[src/rtl/fetch_unit.sv]
// Instruction fetch stage: owns the fetch PC, issues one-at-a-time word reads to
// instruction memory and queues returned words in order for the datapath.
module fetch_unit #(
  parameter logic [31:0] RESET_PC    = 32'h0000_0000,
  parameter int          QUEUE_DEPTH = 2
) (
  input  logic        clk,
  input  logic        rst,
  output logic        imem_req,
  output logic [31:0] imem_addr,
  input  logic        imem_ack,
  input  logic        imem_rvalid,
  input  logic [31:0] imem_rdata,
  output logic        inst_valid,
  input  logic        inst_ready,
  output logic [31:0] inst_data,
  output logic [31:0] inst_pc,
  output logic [31:0] inst_pc_plus4,
  input  logic        redirect,
  input  logic [31:0] redirect_pc,
  output logic [31:0] fetch_count,
  output logic [1:0]  dbg_state
);

  // Handshakes: a request is accepted in a cycle where imem_req and imem_ack are
  // both high, and its single response is the next imem_rvalid pulse. The datapath
  // takes the head word in any cycle where inst_valid and inst_ready are both high;
  // inst_valid never depends combinationally on inst_ready.

  localparam int PW = $clog2(QUEUE_DEPTH);
  localparam int CW = PW + 1;
  localparam logic [CW-1:0] DEPTH_C = CW'(QUEUE_DEPTH);

  localparam logic [1:0] S_IDLE = 2'd0;
  localparam logic [1:0] S_REQ  = 2'd1;
  localparam logic [1:0] S_WAIT = 2'd2;
  localparam logic [1:0] S_DROP = 2'd3;

  logic [1:0]    state_q, state_d;
  logic [31:0]   fetch_pc_q, fetch_pc_d;
  logic [31:0]   req_addr_q;
  logic [31:0]   q_data_q [QUEUE_DEPTH];
  logic [31:0]   q_pc_q   [QUEUE_DEPTH];
  logic [PW-1:0] rd_ptr_q, wr_ptr_q;
  logic [CW-1:0] count_q;
  logic [CW-1:0] wait_occ;
  logic [31:0]   fetch_count_q;
  logic          accept, push, pop;

  assign accept   = (state_q == S_REQ) && imem_ack;
  assign pop      = inst_valid && inst_ready;
  assign wait_occ = count_q + CW'(1) - CW'(pop);

  always_comb begin
    state_d    = state_q;
    fetch_pc_d = fetch_pc_q;
    push       = 1'b0;
    if (redirect) begin
      fetch_pc_d = {redirect_pc[31:2], 2'b00};
      case (state_q)
        S_REQ:          state_d = accept ? S_DROP : S_REQ;
        S_WAIT, S_DROP: state_d = imem_rvalid ? S_REQ : S_DROP;
        default:        state_d = S_REQ;
      endcase
    end else begin
      case (state_q)
        S_IDLE: if (count_q < DEPTH_C) state_d = S_REQ;
        S_REQ: begin
          if (imem_ack) begin
            fetch_pc_d = fetch_pc_q + 32'd4;
            state_d    = S_WAIT;
          end
        end
        S_WAIT: begin
          if (imem_rvalid) begin
            push    = 1'b1;
            state_d = (wait_occ < DEPTH_C) ? S_REQ : S_IDLE;
          end
        end
        default: if (imem_rvalid) state_d = S_REQ;
      endcase
    end
  end

  always_ff @(posedge clk or negedge rst) begin
    if (!rst) begin
      state_q       <= S_IDLE;
      fetch_pc_q    <= RESET_PC;
      req_addr_q    <= 32'd0;
      rd_ptr_q      <= '0;
      wr_ptr_q      <= '0;
      count_q       <= '0;
      fetch_count_q <= 32'd0;
      for (int i = 0; i < QUEUE_DEPTH; i++) begin
        q_data_q[i] <= 32'd0;
        q_pc_q[i]   <= 32'd0;
      end
    end else begin
      state_q    <= state_d;
      fetch_pc_q <= fetch_pc_d;
      if (accept) req_addr_q <= fetch_pc_q;
      if (pop) fetch_count_q <= fetch_count_q + 32'd1;
      // A redirect empties the queue outright; the pop above is still counted.
      if (redirect) begin
        rd_ptr_q <= '0;
        wr_ptr_q <= '0;
        count_q  <= '0;
      end else begin
        if (push) begin
          q_data_q[wr_ptr_q] <= imem_rdata;
          q_pc_q[wr_ptr_q]   <= req_addr_q;
          wr_ptr_q           <= wr_ptr_q + PW'(1);
        end
        if (pop) rd_ptr_q <= rd_ptr_q + PW'(1);
        count_q <= count_q + CW'(push) - CW'(pop);
      end
    end
  end

  assign imem_req      = (state_q == S_REQ);
  assign imem_addr     = fetch_pc_q;
  assign inst_valid    = (count_q != '0);
  assign inst_data     = q_data_q[rd_ptr_q];
  assign inst_pc       = q_pc_q[rd_ptr_q];
  assign inst_pc_plus4 = q_pc_q[rd_ptr_q] + 32'd4;
  assign fetch_count   = fetch_count_q;
  assign dbg_state     = state_q;

endmodule

[config.mk]
export PLATFORM = ihp-sg13g2
export DESIGN_NAME = fetch_unit
export DESIGN_NICKNAME = d
export VERILOG_FILES = /design/src/rtl/fetch_unit.sv
export SDC_FILE = /design/constraint.sdc
export NUM_CORES = 1
export LEC_CHECK = 0
export BUFFER_PORTS_ARGS = -buffer_cell sg13g2_buf_2
export CAP_MARGIN = 5
export CORE_MARGIN = 20
export CORE_UTILIZATION = 30
export CTS_CLUSTER_SIZE = 5
export DETAILED_ROUTE_END_ITERATION = 10
export GPL_ROUTABILITY_DRIVEN = 0
export PLACE_DENSITY = 0.59
export REMOVE_ABC_BUFFERS = 1
export SYNTH_ARGS = -nofsm -noshare
export SYNTH_HDL_FRONTEND = slang
export SYNTH_SLANG_ARGS = --single-unit
[constraint.sdc]
create_clock -name clk -period 2.25 [get_ports clk]
set_input_delay 0.1125 -clock clk [delete_from_list [all_inputs] [get_ports clk]]
set_output_delay 0.1125 -clock clk [all_outputs]
set_load 0.1 [all_outputs]
[ihp-sg13g2_excerpts/config.mk]
# From ihp-sg13g2/config.mk (excerpt)
# The design's config.mk overrides what is set with ?=.
export DONT_USE_CELLS += \
sg13g2_lgcp_1 \
sg13g2_sighold \
sg13g2_slgcp_1 \
sg13g2_dfrbp_2
export MIN_ROUTING_LAYER    ?= Metal2
export MAX_ROUTING_LAYER    ?= Metal5
[ihp-sg13g2_excerpts/tech.lef]
# From ihp-sg13g2/lef/sg13g2_tech.lef (excerpt)
LAYER Metal1
  TYPE ROUTING ;
  DIRECTION HORIZONTAL ;
  PITCH 0.42 ;
  WIDTH 0.16 ;
END Metal1
LAYER Metal2
  TYPE ROUTING ;
  DIRECTION VERTICAL ;
  PITCH 0.48 ;
  WIDTH 0.20 ;
END Metal2
LAYER Metal3
  TYPE ROUTING ;
  DIRECTION HORIZONTAL ;
  PITCH 0.42 ;
  WIDTH 0.20 ;
END Metal3
LAYER Metal4
  TYPE ROUTING ;
  DIRECTION VERTICAL ;
  PITCH 0.48 ;
  WIDTH 0.20 ;
END Metal4
LAYER Metal5
  TYPE ROUTING ;
  DIRECTION HORIZONTAL ;
  PITCH 0.42 ;
  WIDTH 0.20 ;
END Metal5
# From ihp-sg13g2/lef/sg13g2_stdcell.lef (excerpt)
SITE CoreSite
  CLASS CORE ;
  SIZE 0.48 BY 3.78 ;
END CoreSite
[ihp-sg13g2_excerpts/setRC.tcl]
# From ihp-sg13g2/setRC.tcl (excerpt)
# kohm/um and pF/um, for estimates until the routed wires are extracted.
set_layer_rc -layer Metal2 -resistance 2.53519E-03 -capacitance 1.69121E-04
set_layer_rc -layer Metal3 -resistance 1.54329E-03 -capacitance 1.82832E-04
set_layer_rc -layer Metal4 -resistance 6.31424E-04 -capacitance 1.66454E-04
set_layer_rc -layer Metal5 -resistance 6.84051E-04 -capacitance 8.57431E-05
set_wire_rc -signal -resistance 2.07259E-03 -capacitance 1.73072E-04
set_wire_rc -clock -resistance 2.48603E-03 -capacitance 1.44812E-04
[ihp-sg13g2_excerpts/cells.lib]
/* An excerpt, not the whole library; the values are those that the flow read. It holds, for a
   selection of cell families, the type with the most instances after synthesis (run 1). It also
   covers part of the worst setup path after synthesis (run 1). Delay tables are given for some arcs
   of that path, cut to the rows and columns near its slews and loads. Of an arc's conditions, only
   those that set its delay on the path are kept. Other cells, attributes and tables are omitted. */
/* ihp-sg13g2/lib/sg13g2_stdcell_typ_1p20V_25C.lib */
library (sg13g2_stdcell_typ_1p20V_25C) {
  delay_model : table_lookup;
  capacitive_load_unit (1,pf);
  leakage_power_unit : "1pW";
  time_unit : "1ns";
  voltage_unit : "1V";
  nom_temperature : 25;
  nom_voltage : 1.2;
  operating_conditions (sg13g2_stdcell_typ_1p20V_25C) {
    process : 1;
    temperature : 25;
    voltage : 1.2;
  }
  lu_table_template (TIMING_DELAY_7x7ds1) {
    variable_1 : input_net_transition;
    variable_2 : total_output_net_capacitance;
  }
  cell (sg13g2_and2_1) {
    area : 9.072;
    pin (X) {
      direction : "output";
      function : "(A*B)";
      max_capacitance : 0.3;
      timing () {
        related_pin : "A";
        timing_sense : positive_unate;
        timing_type : combinational;
        cell_rise (TIMING_DELAY_7x7ds1) {
          index_1 ("0.3294, 0.6408");
          index_2 ("0.001, 0.0234, 0.039");
          values ( \
            "0.149466, 0.222967, 0.266575", \
            "0.189275, 0.270038, 0.31354" \
          );
        }
      }
    }
    pin (A) {
      direction : "input";
      capacitance : 0.00254256;
    }
    pin (B) {
      direction : "input";
      capacitance : 0.00253612;
    }
  }
  cell (sg13g2_buf_16) {
    area : 45.36;
    pin (X) {
      direction : "output";
      function : "A";
      max_capacitance : 4.8;
      timing () {
        related_pin : "A";
        timing_sense : positive_unate;
        timing_type : combinational;
        cell_fall (TIMING_DELAY_7x7ds1) {
          index_1 ("0.0186, 0.0966");
          index_2 ("0.001, 0.3744");
          values ( \
            "0.0631229, 0.12956", \
            "0.100157, 0.167888" \
          );
        }
      }
    }
    pin (A) {
      direction : "input";
      capacitance : 0.0170499;
    }
  }
  cell (sg13g2_dfrbpq_1) {
    area : 48.9888;
    cell_leakage_power : 510.516;
    pin (Q) {
      direction : "output";
      function : "IQ";
      max_capacitance : 0.3;
      timing () {
        related_pin : "CLK";
        timing_sense : non_unate;
        timing_type : rising_edge;
        cell_fall (TIMING_DELAY_7x7ds1) {
          index_1 ("0.0186, 0.0966, 0.174");
          index_2 ("0.001, 0.0234");
          values ( \
            "0.154285, 0.209118", \
            "0.191894, 0.246853", \
            "0.217177, 0.272107" \
          );
        }
      }
    }
    pin (CLK) {
      direction : "input";
      capacitance : 0.00276968;
    }
    pin (D) {
      direction : "input";
      capacitance : 0.00141962;
    }
    pin (RESET_B) {
      direction : "input";
      capacitance : 0.00508666;
    }
    ff (IQ,IQN) {
      clear : "RESET_B'";
      clocked_on : "CLK";
      next_state : "D";
    }
  }
  cell (sg13g2_mux2_1) {
    area : 18.144;
    cell_leakage_power : 246.339;
    pin (X) {
      direction : "output";
      function : "(!S*A0)+(S*A1)";
      max_capacitance : 0.3;
    }
    pin (A0) {
      direction : "input";
      capacitance : 0.00278055;
    }
    pin (A1) {
      direction : "input";
      capacitance : 0.00288461;
    }
    pin (S) {
      direction : "input";
      capacitance : 0.00505031;
    }
  }
  cell (sg13g2_mux2_2) {
    area : 19.9584;
    pin (X) {
      direction : "output";
      function : "(!S*A0)+(S*A1)";
      max_capacitance : 0.6;
      timing () {
        related_pin : "S";
        timing_sense : negative_unate;
        timing_type : combinational;
        when : "(A0 * !A1)";
        cell_rise (TIMING_DELAY_7x7ds1) {
          index_1 ("0.0186, 0.0966");
          index_2 ("0.001, 0.0468");
          values ( \
            "0.127595, 0.205286", \
            "0.161034, 0.238787" \
          );
        }
      }
    }
    pin (A0) {
      direction : "input";
      capacitance : 0.00277208;
    }
    pin (A1) {
      direction : "input";
      capacitance : 0.00287527;
    }
    pin (S) {
      direction : "input";
      capacitance : 0.00504218;
    }
  }
  cell (sg13g2_nand2_1) {
    area : 7.2576;
    cell_leakage_power : 81.2456;
    pin (Y) {
      direction : "output";
      function : "!(A*B)";
      max_capacitance : 0.3;
    }
    pin (A) {
      direction : "input";
      capacitance : 0.00288593;
    }
    pin (B) {
      direction : "input";
      capacitance : 0.00297812;
    }
  }
  cell (sg13g2_nand4_1) {
    area : 10.8864;
    pin (Y) {
      direction : "output";
      function : "!(A*B*C*D)";
      max_capacitance : 0.3;
      timing () {
        related_pin : "D";
        timing_sense : negative_unate;
        timing_type : combinational;
        cell_fall (TIMING_DELAY_7x7ds1) {
          index_1 ("0.0186, 0.0966, 0.174");
          index_2 ("0.001, 0.0234, 0.039");
          values ( \
            "0.0829563, 0.26089, 0.383439", \
            "0.108794, 0.289985, 0.412895", \
            "0.1265, 0.313436, 0.436884" \
          );
        }
      }
    }
    pin (A) {
      direction : "input";
      capacitance : 0.00287103;
    }
    pin (B) {
      direction : "input";
      capacitance : 0.00301034;
    }
    pin (C) {
      direction : "input";
      capacitance : 0.00302907;
    }
    pin (D) {
      direction : "input";
      capacitance : 0.00299934;
    }
  }
  cell (sg13g2_nor4_2) {
    area : 21.7728;
    pin (Y) {
      direction : "output";
      function : "!(A+B+C+D)";
      max_capacitance : 0.6;
      timing () {
        related_pin : "B";
        timing_sense : negative_unate;
        timing_type : combinational;
        cell_rise (TIMING_DELAY_7x7ds1) {
          index_1 ("0.0186, 0.0966");
          index_2 ("0.001, 0.0468");
          values ( \
            "0.106402, 0.381209", \
            "0.131772, 0.407908" \
          );
        }
      }
    }
    pin (A) {
      direction : "input";
      capacitance : 0.00575888;
    }
    pin (B) {
      direction : "input";
      capacitance : 0.00571716;
    }
    pin (C) {
      direction : "input";
      capacitance : 0.00567206;
    }
    pin (D) {
      direction : "input";
      capacitance : 0.00553397;
    }
  }
  cell (sg13g2_xnor2_1) {
    area : 14.5152;
    cell_leakage_power : 194.767;
    pin (Y) {
      direction : "output";
      function : "!(A^B)";
      max_capacitance : 0.3;
    }
    pin (A) {
      direction : "input";
      capacitance : 0.00562179;
    }
    pin (B) {
      direction : "input";
      capacitance : 0.00508831;
    }
  }
  cell (sg13g2_xor2_1) {
    area : 14.5152;
    pin (X) {
      direction : "output";
      function : "(A^B)";
      max_capacitance : 0.3;
      timing () {
        related_pin : "B";
        timing_sense : positive_unate;
        timing_type : combinational;
        when : "!A";
        cell_rise (TIMING_DELAY_7x7ds1) {
          index_1 ("0.0966, 0.174");
          index_2 ("0.0648, 0.108");
          values ( \
            "0.474968, 0.723575", \
            "0.496313, 0.745252" \
          );
        }
      }
    }
    pin (A) {
      direction : "input";
      capacitance : 0.00574527;
    }
    pin (B) {
      direction : "input";
      capacitance : 0.00513561;
    }
  }
}
==> Yosys cells after proc, flatten, opt, wreduce, memory -nomap -nowiden <==
Cells that the tools add are included.
Widths: inputs -> output; s select.
{ "totals": {"ff_bits": 230, "out_inout_bits": 164, "elab_cells": 79, "input_bits": 70} }
{ "op_classes": {"eq_ne": 6, "mux": 31, "bitwise_logic": 3, "n_reduce_logical": 14, "magnitude_cmp": 5, "addsub": 9} }
{ "op_table": {"columns": ["op", "count"], "rows": [
  ["$mux 32", 10],
  ["$bwmux 64", 2],
  ["$add 32x3->32 const B", 2],
  ["$add 32x1->32 const B", 1],
  ["$demux 32 s1", 1],
  ["$mux 2", 8],
  ["$reduce_bool 2->1", 5],
  ["$mux 1", 8],
  ["$ne 3x3->1 const B", 2],
  ["$pmux 2 s3", 1],
  ["$eq 2x2->1 const B", 2],
  ["$ge 2x2->1 const B", 2],
  ["$lt 2x2->1 const B", 2],
  ["$not 1->2", 2],
  ["$pmux 2 s2", 1],
  ["$reduce_and 2->1", 2],
  ["$reduce_and 4->1", 1],
  ["$reduce_bool 4->1", 1],
  ["$sub 2x1->2", 2],
  ["$logic_and 1x1->1", 3],
  ["$ne 3x1->1 const B", 1],
  ["$add 1x1->1 const B", 2],
  ["$add 2x1->2", 1],
  ["$add 2x1->2 const B", 1],
  ["5 further kinds", 5]
]} }

==> Logic depth before layout (Yosys ltp) <==
Gate-level depths: netlist (run 1).
{ "depth": {"depth_word": 8, "ltp_mapped": 9, "depth_no_buf": 5} }

==> Worst setup path before layout (run 1) <==
No wires, ideal clock.
{ "synth_timing": {"path_type": "reg2out", "start": "register rd_ptr_q", "end": "output port inst_pc_plus4[31]", "slack_ps": 47, "t_arrival_ps": 2090, "required_ps": 2138, "path_stages_with_launch": 10, "cell_sequence": "dfrbpq_1 > buf_16 > buf_16 > mux2_2 > buf_1 > and2_1 > nand4_1 > buf_2 > nor4_2 > xor2_1"} }
{ "synth_between": {"elab_chain_len": 5} }
{ "synth_rtl": {"columns": ["element", "line", "source"], "rows": [
  ["from (decl)", "44", "logic [PW-1:0] rd_ptr_q, wr_ptr_q;"],
  ["from (signal assigned)", "114", "if (pop) rd_ptr_q <= rd_ptr_q + PW'(1);"],
  ["$not 1->2", null, null],
  ["$mux 32 (3 in a row)", null, null],
  ["net inst_pc[21]", "17", "output logic [31:0] inst_pc,"],
  ["$add 32x3->32", "125", "assign inst_pc_plus4 = q_pc_q[rd_ptr_q] + 32'd4;"],
  ["to (decl)", "18", "output logic [31:0] inst_pc_plus4,"]
]} }
The timed path passes the listed nets, and every way through them passes these cells. The select of a mux whose other input is x is not followed.

==> Worst setup path in the final report (run 1) <==
{ "layout_timing": {"start": "register rd_ptr_q", "end": "output port inst_pc_plus4[31]"} }
{ "layout_between": {"elab_chain_len": 5} }
{ "layout_rtl": {"columns": ["element", "line"], "rows": [
  ["$not 1->2 (not written as such)", "125"],
  ["$mux 32 (not written as such) (3 in a row)", "125"],
  ["$add 32x3->32", "125"]
]} }
No other way between the ends. The select of a mux whose other input is x is not followed.

==> Use of the excerpt's cells after synthesis (run 1) <==
{ "synth_cells_by_type": {"columns": ["cell_type", "count", "area_um2"], "rows": [
  ["dfrbpq_1", 222, 10875.5],
  ["mux2_1", 203, 3683.2],
  ["nand2_1", 75, 544.3],
  ["xnor2_1", 49, 711.2],
  ["xor2_1", 42, 609.6],
  ["nand4_1", 35, 381.0],
  ["and2_1", 12, 108.9],
  ["mux2_2", 6, 119.8],
  ["nor4_2", 4, 87.1],
  ["buf_16", 2, 90.7],
  ["types not in the excerpt (22)", 241, 2144.6],
  ["total", 891, 19356.0]
]} }

==> Cell delays on the worst setup path before layout (run 1) <==
No wires, ideal clock.
{ "synth_path_start": {"path_type": "reg2out", "launch_clock_arrival_ns": 0.0000} }
{ "synth_arcs": {"columns": ["cell_type", "arc", "edges", "input_transition_ns", "fanout", "output_load_pF", "arc_delay_ns", "out_arrival_ns"], "rows": [
  ["dfrbpq_1", "CLK->Q", "rise->fall", 0.0000, 1, 0.0168, 0.1839, 0.1839],
  ["buf_16", "A->X", "fall->fall", 0.0597, 6, 0.0390, 0.0894, 0.2733],
  ["buf_16", "A->X", "fall->fall", 0.0246, 10, 0.0364, 0.0723, 0.3456],
  ["mux2_2", "S->X", "fall->rise", 0.0230, 1, 0.0023, 0.1317, 0.4773],
  ["buf_1", "A->X", "rise->rise", 0.0285, 7, 0.1199, 0.3883, 0.8656],
  ["and2_1", "A->X", "rise->rise", 0.4931, 1, 0.0031, 0.1777, 1.0433],
  ["nand4_1", "D->Y", "rise->fall", 0.0432, 1, 0.0026, 0.1037, 1.1470],
  ["buf_2", "A->X", "fall->fall", 0.0869, 6, 0.0190, 0.1175, 1.2645],
  ["nor4_2", "B->Y", "fall->rise", 0.0436, 1, 0.0052, 0.1399, 1.4043],
  ["xor2_1", "B->X", "rise->rise", 0.1267, 1, 0.1000, 0.6859, 2.0903]
]} }
{ "synth_capture": {"t_arrival_ns": 2.0903, "required_ns": 2.1375, "slack_ns": 0.0472} }

==> metrics.md, run 1 <==
| Metric | Value |
|---|---|
| Skew final | `0.01045 ns` |
| Worst Path Max Fanout | `8` |
| Critical R2R Capture | `imem_addr[21]$_DFFE_PN0P_` |
| Multi-input logic area | `0.007793 sq mm` |
| Clk Latency, worst-skew pair | `0.31 ns` |
| Die Span Y | `294.0 um` |
| Placed Cells incl. Taps | `1,159` |
| Synth cell types | `32` |
| Largest net degree at the start of global routing | `9` |
| Req. time, crit path | `2.14 ns` |
| Status | `complete, no violations` |
| Hold WC Path Type | `in2reg` |
| Slew @ Worst Pin | `0.3471 ns` |
| Die W | `294.0 um` |
| Nets | `1,361` |
| Max cap viols | `0` |
| Critical path depth in cells | `9` |
| Internal | `0.01136 W` |
| PwrDens | `630.0 mW/mm^2` |
| Htree depth | `3` |
| Reg2Reg Launch Point | `imem_addr[9]$_DFFE_PN0P_` |
| Buffers on Ports | `225` |
| R2R setup slack | `0.60 ns` |
| Initial DRT Pass Iterations | `4` |
| Congestion Overflow GR | `0` |
| Crit path cell chain | `buf_4 -> nand2b_2 -> o21ai_1 -> nand4_1 -> buf_4 -> buf_1 -> nor4_2 -> xor2_1 -> buf_16` |
| Combinational power share | `30.8%` |
| Initial antenna violation count | `0` |
| Slew headroom | `86.16%` |
| Max-fanout violation count | `0` |
| Sw Share | `31.05%` |
| Clock share of power | `29.1%` |
| Crit path to | `inst_pc_plus4[31]` |
| #FFs+latches synth | `222` |
| Ys flop type | `dfrbpq_1` |
| Lkg Pwr | `2555 nW` |
| Ratio of cells with drive above 1 in the final layout | `24.90%` |
| DRT iter0 DRCs | `270` |
| Crit Path Class | `reg2out` |
| Worst Path Arrival | `1.98 ns` |
| CTS tree | `done` |
| Slowest cell on the critical path | `o21ai_1` |
| CP startpoint | `rd_ptr_q$_DFFE_PN0P_` |
| ANT nets after route | `0` |
| Area of the mapped netlist | `0.01936 sq mm` |
| Sink Count | `222` |
| Average cell area after synthesis | `21.72 sq um` |
| IO Pins | `234` |
| Crit path time final | `2.096 ns` |
| Detail Placement HPWL | `34,820 um` |
| Number of global-route vias before repair | `8,567` |
| Fillers | `3,685` |
| FP Rows | `66` |
| Seq/Total Area, Yosys | `56.19%` |
| Worst vdd ir | `0.007807 V` |
| Tapcell count | `0` |
| Post-route clock period utilization | `93.15%` |
| First-pass GRT wire length | `65,280 um` |
| Longest Clk Path Bufs | `3` |
| Core Footprint | `0.06323 sq mm` |
| Initial core utilization | `30.61%` |
| Drt drc | `0` |
| CTS buffer count | `54` |
| Reg power frac | `40.1%` |
| Core Util, Final | `41.36%` |
| R2R depth | `6` |
| Routed len/inst | `34.34 um` |
| YS warnings | `1` |
| Root buffer cell | `buf_8` |
| Total Routing Usage GR | `6.625%` |
| Fmax | `477.1 MHz` |
| Synth-to-layout area growth | `35.10%` |
| Final setup violation count | `0` |
| Final Slew Violations | `0` |
| Critical path's top delay family | `buffers and inverters` |
| Buf/Inv on CP | `4` |
| Post-Layout Cell Count | `1,293` |
| Cell mode on critical path | `buf_4` |
| Max incr delay on CP | `0.29 ns` |
| Switching power | `0.005115 W` |
| Worst setup EP type | `output pin` |
| Hold Vio Cnt, Final | `0` |
| Die area | `0.08644 sq mm` |
| Post-Syn Instances | `891` |
| Detailed-route wire length | `44,400 um` |
| Ant diodes | `0` |
| Reg clk slew, reported paths | `0.03 ns` |
| Reg area | `0.01088 sq mm` |
| Vias | `7,686` |
| Startpoint types | `flip-flop` |
| Average vias per placed instance | `5.944` |
-- final cells by class --
class | count | share of cell area (%)
Clock buffer | 58 | 9.228
Inverter | 16 | 0.3330
Multi-Input combinational cell | 585 | 29.80
Sequential cell | 222 | 41.59
Tie cell | 6 | 0.1665
Timing Repair Buffer | 406 | 18.88
-- stage by stage --
stage	cell area (sq um)	setup slack (ns)	setup TNS, ns	power, W	hold WS [ns]
3_5_place_dp	22500	0.07827	0	0.01168	0.2728
5_1_grt	26150	-0.007709	-0.01393	0.01695	0.07630
3_3_place_gp	22500	0.05532	0	0.01165	0.2690
6_report	26150	0.1542	0	0.01647	0.07594
4_1_cts	26070	0.01055	0	0.01657	0.04439
2_1_floorplan	18750	-1.059	-107.79	0.009950	0.1684
-- flip-flops by register name, summed over array words and instances (netlist names) --
register and count:
rd_ptr_q 1, q_data_q 64, wr_ptr_q 1, imem_addr 30, count_q 2, fetch_count 32, q_pc_q 60, req_addr_q 30
dbg_state 2
-- tightest hold or removal path, stage by stage --
cell and delay, ns:
buf_2 0.08, nand3_1 0.09, xnor2_1 0.07
-- kinds of logic after synthesis --
kind of cell	Yosys count	synth area share, %
AND/OR/NAND/NOR	228	10.79
other	1	0.03750
flip-flops	222	56.19
AO/OA/AOI/OAI	57	2.747
buffers and inverters	83	3.768
multiplexers	209	19.65
XOR/XNOR	91	6.824
-- synthesized netlist by cell type (2+ instances only) --
cell	number	share of area, %
mux2_2	6	0.62
or4_1	2	0.15
nand2b_1	10	0.47
nor4_2	4	0.45
and2_1	12	0.56
xor2_1	42	3.1
and4_1	5	0.37
nand3b_1	3	0.20
nor2b_1	3	0.14
mux2_1	203	19
nor4_1	8	0.45
dfrbpq_1	222	56
inv_1	16	0.45
buf_2	23	1.1
nand3_1	28	1.3
a21o_1	4	0.26
xnor2_1	49	3.7
and3_1	3	0.20
buf_1	38	1.4
a21oi_1	8	0.37
o21ai_1	45	2.1
buf_16	2	0.47
nand2_1	75	2.8
nand4_1	35	2.0
buf_4	3	0.22
nor3_1	14	0.66
nor2_1	23	0.86
-- what timing repair did --
| action | in CTS | in global routing |
|---|---|---|
| hold buffers | 64 | 0 |
| endpoints found under the hold margin | 97 | 0 |
| pin swaps | 7 | 8 |
| resized for setup | 9 | 4 |
| setup buffers | 7 | 5 |
| setup endpoints to repair | 16 | 15 |
-- power by group through the flow --
stage	clock network, W	registers [W]	logic, W
2_1_floorplan	0	0.00675	0.00320
3_3_place_gp	0	0.00663	0.00502
3_5_place_dp	0	0.00665	0.00503
4_1_cts	0.00485	0.00661	0.00512
5_1_grt	0.00501	0.00667	0.00527
6_report	0.00480	0.00661	0.00507
-- routing by layer --
| metal | share of wire, % | up-vias | wire [um] | track usage, % |
|---|---|---|---|---|
| Metal5 | 0 | - | 0 | 0 |
| Metal3 | 47 | 66 | 20990 | 11.33 |
| Metal4 | 1.4 | 0 | 621 | 0.2095 |
| Metal1 | - | 4076 | - | - |
| Metal2 | 51 | 3544 | 22790 | 15.35 |
-- cells in the final DEF, fill, tap and decap left out, drive strengths merged, types with 23 or more instances in the layout --
cell type and instances:
nand2 75, mux2 209, dfrbpq 222, dlygate4sd3 64, buf 400, nor2 23
nand4 35, xor2 42, xnor2 49, nand3 28, o21ai 45
-- worst min path at each step --
stage / depth (start not counted) / slack, ns / endpoint / from
CTS: 3 / 0.04 / fetch_count[1]$_DFFE_PN0P_ / inst_ready
finish: 3 / 0.08 / fetch_count[1]$_DFFE_PN0P_ / inst_ready
global route: 3 / 0.08 / fetch_count[1]$_DFFE_PN0P_ / inst_ready
detailed placement: 2 / 0.27 / dbg_state[1]$_DFFE_PN0P_ / imem_rvalid
global placement: 2 / 0.27 / dbg_state[1]$_DFFE_PN0P_ / imem_rvalid
floorplan: 1 / 0.17 / count_q[0]$_DFF_PN0_ / redirect
Power figures use the tool's default switching activity.
==> run 2, diff against run 1 <==
--- a/config.mk
+++ b/config.mk
@@ -8,12 +8,13 @@
 export BUFFER_PORTS_ARGS = -buffer_cell sg13g2_buf_2
 export CAP_MARGIN = 5
 export CORE_MARGIN = 20
-export CORE_UTILIZATION = 30
+export CORE_UTILIZATION = 35
 export CTS_CLUSTER_SIZE = 5
 export DETAILED_ROUTE_END_ITERATION = 10
 export GPL_ROUTABILITY_DRIVEN = 0
-export PLACE_DENSITY = 0.59
+export PLACE_DENSITY = 0.66
 export REMOVE_ABC_BUFFERS = 1
+export SKIP_LAST_GASP = 1
 export SYNTH_ARGS = -nofsm -noshare
 export SYNTH_HDL_FRONTEND = slang
 export SYNTH_SLANG_ARGS = --single-unit
==> run 2 against run 1 <==
Final area shrank 0.42%. Die area fell by 12%. Maximum frequency is 0.69% higher. Clock skew up 0.0032 ns. Critical path depth stayed put. Global-route usage grew 0.64 points. Register-to-register slack got worse by 0.09 ns. Count of clock-buffer cells in the layout stayed put. Utilization grew 6.8 points. Cell count is 0.46% higher. Critical endpoint is now inst_pc_plus4[26]. Highest routed layer is now Metal5. Hold slack got worse by 0.046 ns. Clock power hardly changed.
==> metrics.md, run 2 (synthesis gave the netlist of run 1 again) <==
| Metric | Value |
|---|---|
| Nets | `1,367` |
| PwrDens | `628.5 mW/mm^2` |
| Initial core utilization | `35.76%` |
| Post-Layout Cell Count | `1,299` |
| Combinational power share | `30.4%` |
| Design Power | `0.01637 W` |
| Root buffer cell | `buf_8` |
| R2R depth | `6` |
| Longest Clk Path Bufs | `3` |
| Congestion Overflow GR | `0` |
| Die area | `0.07572 sq mm` |
| Crit path time final | `2.081 ns` |
| Final instance area | `0.02604 sq mm` |
| Tapcell count | `0` |
| Clock share of power | `29.3%` |
| Core Util, Final | `48.12%` |
| Die Span Y | `275.2 um` |
| Max-fanout violation count | `0` |
| Post-route clock period utilization | `92.51%` |
| FP Rows | `61` |
| Fmax | `480.5 MHz` |
| Detail Placement HPWL | `32,920 um` |
| Worst Path Arrival | `1.97 ns` |
| Sink Count | `222` |
| Initial antenna violation count | `0` |
| R2R setup slack | `0.51 ns` |
| Min-Delay Path Depth | `2` |
| Status | `complete, no violations` |
| Slew headroom | `78.40%` |
| Hold Vio Cnt, Final | `0` |
| Routed len/inst | `32.93 um` |
| Ratio of cells with drive above 1 in the final layout | `24.48%` |
| Initial DRT Pass Iterations | `4` |
| Hold Crit Start | `redirect` |
| Vias | `7,758` |
| RSZ-0062 raised after global routing | `yes` |
| Buffers on Ports | `225` |
| Number of flip-flops in the largest register | `64` |
| Req. time, crit path | `2.14 ns` |
| CTS tree | `done` |
| Max layer used | `Metal5` |
| Lkg Pwr | `1997 nW` |
| Detailed-route wire length | `42,770 um` |
| Core Footprint | `0.05412 sq mm` |
| Metal2 WL | `23,250 um` |
| Dpl ws | `0.2392 ns` |
| Final worst setup slack | `0.1686 ns` |
| Total Routing Usage GR | `7.265%` |
| Drt drc | `0` |
| Final Slew Violations | `0` |
| Commonest cells after routing, fill and taps aside | `221 x dfrbpq_1, 218 x buf_2, 203 x mux2_1, 101 x buf_1, 75 x nand2_1` |
| IO Pins | `234` |
| Largest net degree at the start of global routing | `9` |
| Average vias per placed instance | `5.972` |
| DRT iter0 DRCs | `317` |
| Metal3 Wirelength | `18,620 um` |
| Reg clk slew, reported paths | `0.02 ns` |
| Fillers | `2,934` |
| Largest register by flop count | `q_data_q` |
| Htree depth | `3` |
| Skew final | `0.01362 ns` |
| Reg power frac | `40.3%` |
| ANT nets after route | `0` |
| Internal | `0.01129 W` |
| Switching power | `0.005078 W` |
| Commonest non-fill, non-tap cell in the layout | `dfrbpq_1` |
| Worst vdd ir | `0.005536 V` |
| Number of global-route vias before repair | `8,277` |
| Hold WC Path Type | `in2reg` |
| WL Metal4 | `888 um` |
| Max cap viols | `0` |
| Sw Share | `31.03%` |
| Clk Latency, worst-skew pair | `0.32 ns` |
| Startpoint types | `flip-flop` |
| Placed Cells incl. Taps | `1,160` |
| Reg2Reg Launch Point | `dbg_state[1]$_DFFE_PN0P_` |
| Die W | `275.2 um` |
| Synth-to-layout area growth | `34.54%` |
| Ant diodes | `0` |
| CTS buffer count | `54` |
| Worst Path Max Fanout | `8` |
| Critical R2R Capture | `q_data_q[37]$_DFFE_PN0P_` |
| Crit Path Class | `reg2out` |
| Worst setup EP type | `output pin` |
| Min-Delay Endpoint | `imem_addr[28]$_DFFE_PN0P_` |
| Post-Place Cell Area | `0.02242 sq mm` |
| Slew @ Worst Pin | `0.5417 ns` |
| First-pass GRT wire length | `63,430 um` |
| Final setup violation count | `0` |
run 2: cell types whose count changed in the layout (fill, tap and decap cells not counted), sizes merged:
cell,previous run,this run
dlygate4sd3,64,63
buf,400,407
run 2: worst max path at each step:
stage                                  start                         to  slack, ns  cells after the start
floorplan           dbg_state[0]$_DFFE_PN0P_  imem_addr[23]$_DFFE_PN0P_      -1.06                      5
global placement        rd_ptr_q$_DFFE_PN0P_          inst_pc_plus4[28]       0.23                      7
detailed placement      rd_ptr_q$_DFFE_PN0P_          inst_pc_plus4[23]       0.24                      9
CTS                     rd_ptr_q$_DFFE_PN0P_          inst_pc_plus4[25]      0.007                      7
global route            rd_ptr_q$_DFFE_PN0P_          inst_pc_plus4[29]      -0.09                      9
finish                  rd_ptr_q$_DFFE_PN0P_          inst_pc_plus4[26]       0.17                      9
run 2: area by class of cell:
cell class	count	area, sq um	share of cell area (%)
repair buffers	412	4877	18.73
clock buffers	58	2413	9.266
inverters	16	87.09	0.3344
multi-input cells	585	7744	29.74
flip-flops and latches	222	10880	41.77
tie cells	6	43.55	0.1672
run 2: power by group through the flow:
stage / clock network [W] / logic, W / registers (W)
floorplan: 0 / 0.00320 / 0.00675
global placement: 0 / 0.00492 / 0.00662
detailed placement: 0 / 0.00493 / 0.00664
CTS: 0.00484 / 0.00502 / 0.00660
global route: 0.00499 / 0.00517 / 0.00666
finish: 0.00479 / 0.00498 / 0.00660
run 2: through the flow:
step	TNS (ns)	hold slack (ns)
after floorplan	-107.79	0.1684
after global placement	0	0.2672
after detailed placement	0	0.2676
after CTS	0	0.01450
after global routing	-0.1821	0.008868
final	0	0.02952
run 2: what timing repair did:
| action | in CTS | in global routing |
|---|---|---|
| pin swaps | 5 | 12 |
| setup buffers | 4 | 14 |
| gates resized for setup | 2 | 5 |
| endpoints found under the setup margin | 15 | 21 |
| hold endpoints to repair | 95 | 0 |
| hold buffers | 63 | 0 |
run 2: critical path: stages (launching register included):
cell and delay [ns]:
dfrbpq_2 0.23, buf_4 0.14, buf_4 0.13, mux2_2 0.16
and2_1 0.11, nand4_1 0.11, buf_2 0.16, nor4_1 0.20
xor2_1 0.25, buf_16 0.15
run 2: routing by layer:
layer   track usage (%)  vias up
Metal4           0.2085        6
Metal5                0        -
Metal2            18.07     3545
Metal3            11.48      115
Metal1                -     4092
